File: src/rtl/cbfp1_frame_ctrl.sv
// rtl/cbfp1_frame_ctrl.sv - CBFP stage-1 frame sequencer, tag pipeline and block-index FIFO
// Optional sticky error register enabled by defining CBFP1_CTRL_ERR_EN.
module cbfp1_frame_ctrl #(
    parameter int NCHAN       = 16,
    parameter int BLOCK_SIZE  = 8,
    parameter int NBLOCKS     = NCHAN / BLOCK_SIZE,
    parameter int IDX_W       = 5,
    parameter int FRAME_BEATS = 32,
    parameter int FIFO_DEPTH  = 16
) (
    input  logic                              clk,
    input  logic                              rst,
    input  logic                              in_valid,
    input  logic                              in_sof,
    output logic                              in_ready,
    output logic                              dp_valid_in,
    input  logic [NBLOCKS*IDX_W-1:0]          dp_idx,
    input  logic                              dp_valid_out,
    output logic                              out_sof,
    output logic                              out_eof,
    output logic [$clog2(FRAME_BEATS)-1:0]    out_beat,
    output logic                              frame_done,
    input  logic                              idx_rd_en,
    output logic [NBLOCKS*IDX_W-1:0]          idx_rd_data,
    output logic                              idx_empty,
    output logic [$clog2(FIFO_DEPTH):0]       idx_count,
    output logic [2:0]                        err,
    input  logic                              err_clr
);
    localparam int BEAT_W = $clog2(FRAME_BEATS);
    localparam int DW     = NBLOCKS * IDX_W;
    localparam int PTR_W  = $clog2(FIFO_DEPTH);
    localparam int CNT_W  = PTR_W + 1;

    typedef enum logic {IDLE, RUN} state_t;

    state_t              state, state_nxt;
    logic [BEAT_W-1:0]   beat_cnt, beat_cnt_nxt, cur_beat;
    logic                accepted, fwd, last_beat, pop;
    logic                sof_q, eof_q;
    logic [BEAT_W-1:0]   beat_q;
    logic [DW-1:0]       mem [FIFO_DEPTH];
    logic [PTR_W-1:0]    wr_ptr, rd_ptr;

    // A same-cycle pop deliberately does not open in_ready, keeping the path short.
    assign in_ready  = (idx_count < CNT_W'(FIFO_DEPTH)) & ~rst;
    assign accepted  = in_valid & in_ready;
    assign idx_empty = (idx_count == '0);
    assign pop       = idx_rd_en & ~idx_empty;

    always_ff @(posedge clk) begin
        if (rst) begin
            state    <= IDLE;
            beat_cnt <= '0;
        end else begin
            state    <= state_nxt;
            beat_cnt <= beat_cnt_nxt;
        end
    end

    // beat_cnt holds the number the next non-sof beat will carry.
    always_comb begin
        state_nxt    = state;
        beat_cnt_nxt = beat_cnt;
        if (fwd) begin
            beat_cnt_nxt = cur_beat + BEAT_W'(1);
            state_nxt    = last_beat ? IDLE : RUN;
        end
    end

    always_comb begin
        cur_beat    = in_sof ? '0 : beat_cnt;
        last_beat   = (cur_beat == BEAT_W'(FRAME_BEATS - 1));
        fwd         = accepted & ((state == RUN) | in_sof);
        dp_valid_in = fwd;
    end

    always_ff @(posedge clk) begin
        if (rst) begin
            sof_q  <= 1'b0;
            eof_q  <= 1'b0;
            beat_q <= '0;
        end else begin
            sof_q  <= fwd & in_sof;
            eof_q  <= fwd & last_beat;
            beat_q <= fwd ? cur_beat : '0;
        end
    end

    assign out_sof    = sof_q & dp_valid_out;
    assign out_eof    = eof_q & dp_valid_out;
    assign out_beat   = beat_q & {BEAT_W{dp_valid_out}};
    assign frame_done = out_eof;

    always_ff @(posedge clk) begin
        if (fwd) mem[wr_ptr] <= dp_idx;
    end

    always_ff @(posedge clk) begin
        if (rst) begin
            wr_ptr    <= '0;
            rd_ptr    <= '0;
            idx_count <= '0;
        end else begin
            if (fwd) wr_ptr <= wr_ptr + PTR_W'(1);
            if (pop) rd_ptr <= rd_ptr + PTR_W'(1);
            idx_count <= idx_count + CNT_W'(fwd) - CNT_W'(pop);
        end
    end

    assign idx_rd_data = mem[rd_ptr];

`ifdef CBFP1_CTRL_ERR_EN
    logic [2:0] err_ev;

    assign err_ev = {idx_rd_en & idx_empty,
                     accepted & (state == RUN) & in_sof & (beat_cnt != '0),
                     accepted & (state == IDLE) & ~in_sof};

    // A new event in the clearing cycle survives the clear.
    always_ff @(posedge clk) begin
        if (rst) err <= '0;
        else     err <= (err_clr ? 3'b000 : err) | err_ev;
    end
`else
    logic unused_err_clr;

    assign unused_err_clr = err_clr;
    assign err            = '0;
`endif
endmodule

File: config.mk
export PLATFORM = asap7
export DESIGN_NAME = cbfp1_frame_ctrl
export DESIGN_NICKNAME = d
export VERILOG_FILES = /design/src/rtl/cbfp1_frame_ctrl.sv
export SDC_FILE = /design/constraint.sdc
export NUM_CORES = 1
export LEC_CHECK = 0
export ABC_AREA = 1
export BUFFER_PORTS_ARGS = -buffer_cell BUFx2_ASAP7_75t_R
export CORE_UTILIZATION = 50
export CORNER = TC
export CTS_BUF_LIST = BUFx4_ASAP7_75t_R BUFx8_ASAP7_75t_R
export DETAILED_ROUTE_END_ITERATION = 16
export PLACE_DENSITY_LB_ADDON = 0.3
export SLEW_MARGIN = 20
export SYNTH_ARGS = -nofsm -noshare
export SYNTH_HDL_FRONTEND = slang
export SYNTH_SLANG_ARGS = --single-unit
export TNS_END_PERCENT = 10
File: constraint.sdc
# times in ps, capacitances in fF
create_clock -name clk -period 600 [get_ports clk]
set_input_delay 180 -clock clk [delete_from_list [all_inputs] [get_ports clk]]
set_output_delay 180 -clock clk [all_outputs]
set_load 1 [all_outputs]
==> results of run 1 <==
registers in the layout (all words and copies together) (netlist names), named ones only:
name       cells
rd_ptr         4
eof_q          1
idx_count      5
beat_q         5
state          1
sof_q          1
beat_cnt       5
mem          160
wr_ptr         4
kinds of logic after synthesis:
| group | after synthesis |
|---|---|
| buffers and inverters | 110 |
| AND/OR/NAND/NOR | 268 |
| XOR/XNOR | 2 |
| adder cells (fa/ha/maj) | 1 |
| AO/OA/AOI/OAI | 387 |
| flip-flops | 190 |
| other | 1 |
power by group through the flow:
stage	sequential [mW]	combinational (mW)	clock, mW
after floorplan	0.442	0.222	0
after global placement	0.446	0.252	0
after detailed placement	0.446	0.253	0
after CTS	0.432	0.254	0.248
after global routing	0.432	0.267	0.259
final	0.431	0.252	0.246
critical path, stage by stage, from the launching register on:
cell and delay, ps:
DFFHQNx2 64, INVx2 46, BUFx6f 46, AO21x1 26, AOI21x1 10, OR3x1 30, AND2x2 21, AO21x1 23
BUFx2 21
layer usage:
metal  track usage, %  part of all wire, %  up-vias
M1                  -                    -     3180
M2               23.1                   44     4661
M3               17.3                   47      371
M4               2.28                  7.1       32
M5               1.81                  1.8        0
M6                  0                    0        0
M7                  0                    0        -
synthesized netlist by cell type, types with 3 or more instances:
master / number
AND2x2: 8
BUFx6f: 6
NAND2x1: 190
INVx1: 26
OAI21x1: 21
NOR2x1: 26
AND3x1: 13
NOR2x2: 4
AOI21x1: 51
BUFx3: 13
BUFx2: 57
OA21x2: 171
AO21x1: 142
DFFHQNx1: 190
BUFx4f: 3
INVx2: 3
OR3x1: 14
NAND2x2: 5
cell type report:
class / instances / share of cell area, %
Clock buffer: 21 / 2.51
Clock inverter: 11 / 0.675
Inverter: 30 / 1.06
Multi-Input combinational cell: 658 / 48.1
Sequential cell: 190 / 42.0
Tap cell: 116 / 2.57
Tie cell: 3 / 0.0995
Timing Repair Buffer: 49 / 2.93
through the flow:
stage	setup WS [ps]	instances	cell area, um^2	utilization, %
final	46.8	1078	132	53.0
after floorplan	155	961	127	-
after detailed placement	109	1046	128	51.3
after CTS	44.0	1078	132	53.0
after global routing	30.9	1078	132	53.0
after global placement	110	1046	128	51.3
how the worst max path moves through the flow:
stage              start              to  slack (ps)
2_1_floorplan        rst     dp_valid_in         155
3_5_place_dp         rst       mem[3][5]         109
4_1_cts        flip-flop  idx_rd_data[3]          44
6_report       flip-flop  idx_rd_data[3]          47
3_3_place_gp         rst       mem[3][9]         110
5_1_grt        flip-flop  idx_rd_data[3]          31
==> impl_metrics.json, run 1 <==
{
  "cts-root-buf": "BUFx4",
  "totalPowerFinal_mw": 0.930,
  "syn-cell-area_um2": 127,
  "via_per_inst": 7.65,
  "finalSetupTns_ps": 0,
  "die_h_um": 17.9,
  "final-seq-area_um2": 55.4,
  "place_congestion": 0.544,
  "wl_m4_um": 169,
  "yosys_warnings": 1,
  "nFillCells": 1272,
  "num_io_pins": 46,
  "pwr-share-seq_pct": 46.4,
  "cp-end-kind": "output port",
  "reg2regPathDepth": 7,
  "numCtsBuffers": 17,
  "hold_start": "beat_cnt[2]",
  "path_max_fanout": 30,
  "start_kind": "flip-flop",
  "peakVddDrop_v": 0.00268,
  "arrival_ps": 373,
  "final_common_cell": "NAND2x1",
  "wl_per_cell_um": 2.22,
  "hold_end": "beat_q[2]",
  "whs_path_depth": 1,
  "r2r_end": "mem[3][5]",
  "initial_core_util_pct": 51.1,
  "rsz0062_at_grt": "false",
  "fmax_mhz": 1810,
  "yosys_register_bits": 190,
  "die_area_um2": 322,
  "h-tree-depth": 4,
  "io_buffers": 41,
  "synth_top_cell_area_share_pct": 43.6,
  "grt_pass1_vias": 7264,
  "slew_headroom_pct": 30.9,
  "ys.flop_type": "DFFHQNx1",
  "drive_above_1_share_pct": 29.1,
  "wirelength_um": 2390,
  "crit_type": "flip-flop to output port",
  "drc": 0,
  "grt_pass1_wl_um": 3750,
  "synth_comb_area_leader": "compound AO/OA/AOI/OAI gates",
  "cts_resized": 0,
  "placementRows": 58,
  "clkPwrFrac_pct": 26.5,
  "mostFrequentLayoutCells": "NAND2x1 (190), DFFHQNx1 (188), OA21x2 (171)",
  "drtIter0Drc": 153,
  "switching_share_pct": 30.7,
  "leakage_nw": 127,
  "period_minus_slack_ps": 553,
  "timing.final.crit_share_pct": 92.2,
  "synth.avg_cell_area_um2": 0.132,
  "worstPathRequired_ps": 420,
  "powerDensity_nw_per_um2": 7050,
  "m2Wirelength_um": 1050,
  "ys_types": 30,
  "postCtsSetupBuffers": 0,
  "clock_latency_ps": 81,
  "finalHoldViolations": 0,
  "hold_buffers": 0,
  "cts.sinks": 190,
  "yosys.area_share.adder_pct": 0.161,
  "cts_max_path_buffers": 2,
  "finalSetupViolations": 0,
  "hold_ws_ps": 54.1,
  "ys_top_cells_by_area": "DFFHQNx1 (44%), OA21x2 (14%), NAND2x1 (13%)",
  "firstDrtPassIters": 4,
  "reg2reg_slack_ps": 243,
  "syn_to_final_growth_pct": 3.78,
  "layout.nets": 967,
  "overflow": 0,
  "synthXorXnorAreaFrac_pct": 0.252,
  "hold_path_class": "flip-flop to flip-flop",
  "wl_m3_um": 1130,
  "ys_seq_area_share_pct": 43.6,
  "async_flop_share_pct": 0,
  "grt_max_degree": 73,
  "yosys.area.top_type": "DFFHQNx1",
  "finClkSkew_ps": 5.57,
  "path_clk_slew_ps": 20,
  "slew_viol_final": 0,
  "core_um2": 249,
  "cap_violations": 0,
  "cts_tree": "built",
  "run_status": "complete, no violations",
  "syn_inst": 959,
  "dpl.hpwl_um": 1370,
  "worstMarginPinSlew_ps": 221,
  "regToRegStartpoint": "idx_count[4]",
  "p_sw_mw": 0.286,
  "ant_nets": 0,
  "diodes": 0,
  "synth_compound_area_share_pct": 30.3,
  "multi_input_area_um2": 63.4,
  "synth-simple-area-share_pct": 19.2,
  "fp.dieW_um": 17.9,
  "grt_util_all_layers_pct": 9.09,
  "vias": 8244,
  "comb_power_share_pct": 27.1,
  "internal-power_mw": 0.644
}
No activity file was read; power rests on OpenSTA's default activity.
==> inputs of run 2 (changes only) <==
--- a/config.mk
+++ b/config.mk
@@ -5,7 +5,6 @@
 export SDC_FILE = /design/constraint.sdc
 export NUM_CORES = 1
 export LEC_CHECK = 0
-export ABC_AREA = 1
 export BUFFER_PORTS_ARGS = -buffer_cell BUFx2_ASAP7_75t_R
 export CORE_UTILIZATION = 50
 export CORNER = TC
==> impl_metrics.json, run 2 <==
{
  "vias": 8371,
  "wirelength_um": 2290,
  "firstDrtPassIters": 7,
  "cts.sinks": 190,
  "synth.most_common_cell": "NAND2x1",
  "fp.dieW_um": 18.1,
  "yosys.area.top_type": "DFFHQNx1",
  "leakage_nw": 124,
  "top_register": "mem",
  "clock_latency_ps": 84,
  "io_buffers": 41,
  "dp.cells": 1102,
  "p_sw_mw": 0.319,
  "wl_per_cell_um": 2.01,
  "placementRows": 59,
  "path_clk_slew_ps": 22,
  "fin_cells": 1135,
  "final_common_cell": "NAND2x1",
  "synth_top_cell_area_share_pct": 42.7,
  "slew_viol_final": 0,
  "initial_core_util_pct": 50.7,
  "grt_pass1_wl_um": 3650,
  "path_max_fanout": 84,
  "finalHoldViolations": 0,
  "yosys-top-cells-count": "NAND2x1 (254), DFFHQNx1 (190), OA21x2 (166), INVx1 (104), OA211x2 (82)",
  "grt_util_all_layers_pct": 8.63,
  "finalSetupTns_ps": 0,
  "syn-cell-area_um2": 130,
  "cts-root-buf": "BUFx4",
  "drc": 0,
  "comb_power_share_pct": 26.2,
  "ys_types": 29,
  "hold_buffers": 0,
  "cap_violations": 0,
  "nFillCells": 1282,
  "largest_reg_flops": 160,
  "clkPwrFrac_pct": 28.5,
  "ys_seq_area_share_pct": 42.7,
  "overflow": 0,
  "period_minus_slack_ps": 594,
  "reg2reg_slack_ps": 221,
  "syn_to_final_growth_pct": 5.83,
  "h-tree-depth": 4,
  "run_status": "complete, no violations",
  "drive_above_1_share_pct": 36.4,
  "die_area_um2": 328,
  "grt_pass1_vias": 7380,
  "crit_type": "flip-flop to output port",
  "ant_nets": 0,
  "numCtsBuffers": 17,
  "arrival_ps": 414,
  "fmax_mhz": 1680,
  "worstPathRequired_ps": 420,
  "diodes": 0,
  "grt_max_degree": 85,
  "layout.nets": 1022,
  "rsz0062_at_grt": "false",
  "finClkSkew_ps": 7.83,
  "place_congestion": 0.538,
  "slew_headroom_pct": 34.7,
  "postPlaceCellArea_um2": 130,
  "mostFrequentLayoutCells": "NAND2x1 (254), DFFHQNx1 (189), OA21x2 (166)",
  "async_flop_share_pct": 0,
  "timing.final.crit_share_pct": 99.0,
  "hold_ws_ps": 58.7,
  "cts_tree": "built",
  "internal-power_mw": 0.681,
  "synth.avg_cell_area_um2": 0.127,
  "worstMarginPinSlew_ps": 209,
  "num_io_pins": 46,
  "drtIter0Drc": 177,
  "peakVddDrop_v": 0.00369,
  "syn_inst": 1019,
  "powerDensity_nw_per_um2": 7290,
  "pwr-share-seq_pct": 45.2,
  "core_um2": 255,
  "finalSetupViolations": 0,
  "die_h_um": 18.1,
  "switching_share_pct": 31.9,
  "hold_path_class": "flip-flop to flip-flop",
  "dpl.hpwl_um": 1410,
  "yosys_warnings": 1,
  "via_per_inst": 7.38,
  "start_kind": "flip-flop",
  "ys_top_cells_by_area": "DFFHQNx1 (43%), NAND2x1 (17%), OA21x2 (13%)",
  "fin_area_um2": 137,
  "cp-end-kind": "output port",
  "yosys_register_bits": 190,
  "ys.flop_type": "DFFHQNx1",
  "cts_max_path_buffers": 2,
  "totalPowerFinal_mw": 1.00
}
[run 2: cell types whose count changed after synthesis, sizes merged, moves of 17 or more]
cell / change
NOR2: -17
NAND2: +59
AO21: -141
OR4: +23
INV: +76
OAI21: -18
OA211: +81
AOI21: -48
[run 2: worst max-delay path, stage by stage, from the launching register on]
cell      delay, ps
DFFHQNx3         95
BUFx10           51
OA211x2          63
OR4x1            39
AND3x1           22
BUFx2            21
[run 2: power groups by stage]
stage | combinational [mW] | sequential, mW | clock [mW]
after global routing | 0.276 | 0.455 | 0.299
after CTS | 0.259 | 0.455 | 0.287
final | 0.262 | 0.453 | 0.285
after global placement | 0.257 | 0.470 | 0
after detailed placement | 0.258 | 0.470 | 0
after floorplan | 0.233 | 0.459 | 0
[run 2: path summary, 6_finish.rpt]
path | start | endpoint | cells past startpoint
worst min-delay path | beat_cnt[3] | beat_q[3] | 1
worst max register to register | idx_count[4] | mem[10][8] | 6
worst max-delay path | flip-flop | idx_rd_data[7] | 5
worst min register to register | beat_cnt[3] | beat_q[3] | 1
[run 2: repair_timing]
| action | CTS | global route |
|---|---|---|
| resized for setup | 0 | 0 |
| setup buffers | 0 | 1 |
| endpoints found under the setup margin | 0 | 8 |
[run 2: through the flow]
step / setup slack (ps) / utilization, %
after floorplan: 113 / -
after detailed placement: 86.8 / 50.9
final: 5.74 / 53.7
after global routing: 15.9 / 53.7
after global placement: 86.6 / 50.9
after CTS: 19.9 / 53.6
[run 2: area by class of cell]
| class | count | area [um^2] | share of cell area, % |
|---|---|---|---|
| clock inverters | 14 | 3.89 | 2.84 |
| multi-input cells | 634 | 62.3 | 45.4 |
| clock buffers | 18 | 3.08 | 2.24 |
| inverters | 106 | 4.68 | 3.41 |
| well taps | 118 | 3.44 | 2.51 |
| tie cells | 3 | 0.131 | 0.0957 |
| flip-flops and latches | 190 | 55.4 | 40.4 |
| repair buffers | 52 | 4.18 | 3.05 |
[run 2: cells by family (layout without fill, tap and decap cells)]
kind of cell    count (synthesis)  after routing  synth area share (%)
compound gates                265            265                  22.2
xor+xnor                        5              5                 0.619
fa+ha+maj                       1              1                 0.157
buf+inv                       194            190                  9.13
flops                         190            190                  42.7
other cells                     1              3                0.0337
simple gates                  363            363                  25.1
[run 2: metal layers]
| layer | wire [um] | global-route usage (%) |
|---|---|---|
| M3 | 1080 | 16.6 |
| M6 | 0 | 0 |
| M5 | 54 | 1.93 |
| M4 | 165 | 2.08 |
| M7 | 0 | 0 |
| M2 | 981 | 21.6 |
==> inputs of run 3 (changes only) <==
==> constraint.sdc (replaced) <==
# times in ps, capacitances in fF
create_clock -name clk -period 600 [get_ports clk]
set_input_delay 180 -clock clk [delete_from_list [all_inputs] [get_ports clk]]
set_output_delay 180 -clock clk [all_outputs]
set_load 2 [all_outputs]
==> impl_metrics.json, run 3 (same netlist as run 2, synthesis figures left out) <==
{
  "slowest_stage": "DFFHQNx3",
  "worst_path_largest_cell_delay_ps": 74,
  "crit_path_frequent_cell": "BUFx24",
  "final_common_cell": "NAND2x1",
  "peakVddDrop_v": 0.00243,
  "postCtsSetupBuffers": 0,
  "initial_core_util_pct": 50.7,
  "firstDrtPassIters": 4,
  "reg2reg_slack_ps": 231,
  "hold_end": "beat_q[3]",
  "drive_above_1_share_pct": 36.4,
  "core_um2": 255,
  "crit_chain": "BUFx24 > BUFx24 > OA211x2 > OA33x2 > AND3x1 > BUFx2",
  "top_layer": "M5",
  "grt_pass1_vias": 7225,
  "dpl.hpwl_um": 1380,
  "crit_type": "flip-flop to output port",
  "wl_m4_um": 138,
  "nFillCells": 1346,
  "numCtsBuffers": 17,
  "cp-end-kind": "output port",
  "fin_area_um2": 136,
  "grt_max_degree": 161,
  "dp.cells": 1099,
  "finClkSkew_ps": 6.05,
  "top_register": "mem",
  "arrival_ps": 408,
  "hold_path_class": "flip-flop to flip-flop",
  "drc": 0,
  "overflow": 0,
  "regToRegStartpoint": "idx_count[4]",
  "finalSetupViolations": 0,
  "rsz0062_at_grt": "false",
  "cts_max_path_buffers": 2,
  "die_area_um2": 328,
  "io_buffers": 41,
  "ant_nets": 0,
  "syn_to_final_growth_pct": 5.04,
  "place_congestion": 0.535,
  "fin_util_pct": 53.3,
  "worstPathRequired_ps": 420,
  "finalSetupTns_ps": 0,
  "die_h_um": 18.1,
  "drtIter0Drc": 228,
  "cts-root-buf": "BUFx4",
  "slew_headroom_pct": 36.5,
  "vias": 8308,
  "hold_buffers": 0,
  "mostFrequentLayoutCells": "NAND2x1 (253), DFFHQNx1 (189), OA21x2 (166)",
  "r2r_end": "mem[6][3]",
  "cts_resized": 0,
  "finalHoldViolations": 0,
  "fin_cells": 1133,
  "hold_start": "beat_cnt[3]",
  "cts_tree": "built",
  "postPlaceCellArea_um2": 130,
  "leakage_nw": 125,
  "fmax_mhz": 1700,
  "wl_per_cell_um": 2.00,
  "m2Wirelength_um": 1020,
  "layout_setup_ws_ps": 12.2,
  "whs_path_depth": 1,
  "dp_slack_ps": 81.8,
  "path_clk_slew_ps": 22,
  "layout.nets": 1020,
  "path_max_fanout": 56,
  "clock_latency_ps": 82,
  "via_per_inst": 7.33,
  "grt_pass1_wl_um": 3580,
  "powerDensity_nw_per_um2": 7280,
  "period_minus_slack_ps": 588,
  "run_status": "complete, no violations",
  "grt_util_all_layers_pct": 8.45,
  "reg2regPathDepth": 6,
  "diodes": 0,
  "num_io_pins": 46,
  "slew_viol_final": 0,
  "timing.final.crit_share_pct": 98.0,
  "cap_violations": 0,
  "worstMarginPinSlew_ps": 203,
  "fp.dieW_um": 18.1,
  "largest_reg_flops": 160,
  "cts.sinks": 190,
  "wl_m3_um": 1060,
  "h-tree-depth": 4,
  "wirelength_um": 2270,
  "placementRows": 59,
  "start_kind": "flip-flop"
}
==> run 3: cell type report <==
| cell class | instances | area (um^2) | area share, % |
|---|---|---|---|
| clock inverters | 13 | 2.14 | 1.57 |
| flip-flops and latches | 190 | 55.4 | 40.7 |
| tie cells | 3 | 0.131 | 0.0964 |
| multi-input cells | 634 | 62.4 | 45.8 |
| inverters | 106 | 4.68 | 3.44 |
| well taps | 118 | 3.44 | 2.53 |
| clock buffers | 19 | 3.11 | 2.28 |
| repair buffers | 50 | 4.83 | 3.54 |
==> run 3: worst max path at each step <==
stage	from	endpoint	depth (start not counted)
4_1_cts	flip-flop	idx_rd_data[4]	6
2_1_floorplan	rst	dp_valid_in	5
6_report	flip-flop	idx_rd_data[8]	6
3_5_place_dp	rst	dp_valid_in	5
5_1_grt	flip-flop	idx_rd_data[4]	7
3_3_place_gp	rst	dp_valid_in	5
==> run 3: report_power, final <==
part,internal (mW),switching (mW),total [mW]
clock network,0.112,0.144,0.256
registers,0.421,0.0289,0.450
logic,0.151,0.133,0.284
==> run 3: layer usage <==
| metal | track usage (%) | vias to the layer above |
|---|---|---|
| M7 | 0 | - |
| M6 | 0 | 0 |
| M5 | 1.93 | 0 |
| M4 | 1.90 | 49 |
| M3 | 16.2 | 300 |
| M2 | 21.4 | 4631 |
| M1 | - | 3328 |
==> run 3: through the flow <==
stage                     hold slack, ps  power [mW]
after floorplan                     56.3       0.698
after global placement              61.5       0.735
after detailed placement            61.2       0.737
after CTS                           61.1       0.982
after global routing                64.2        1.02
final                               60.5       0.991
==> run 3: critical path: cells and delay by family (launching register included) <==
family | cells | cell delay, ps
AND/OR/NAND/NOR | 1 | 19
AO/OA/AOI/OAI | 2 | 98
buffers and inverters | 3 | 94
flip-flops | 1 | 74
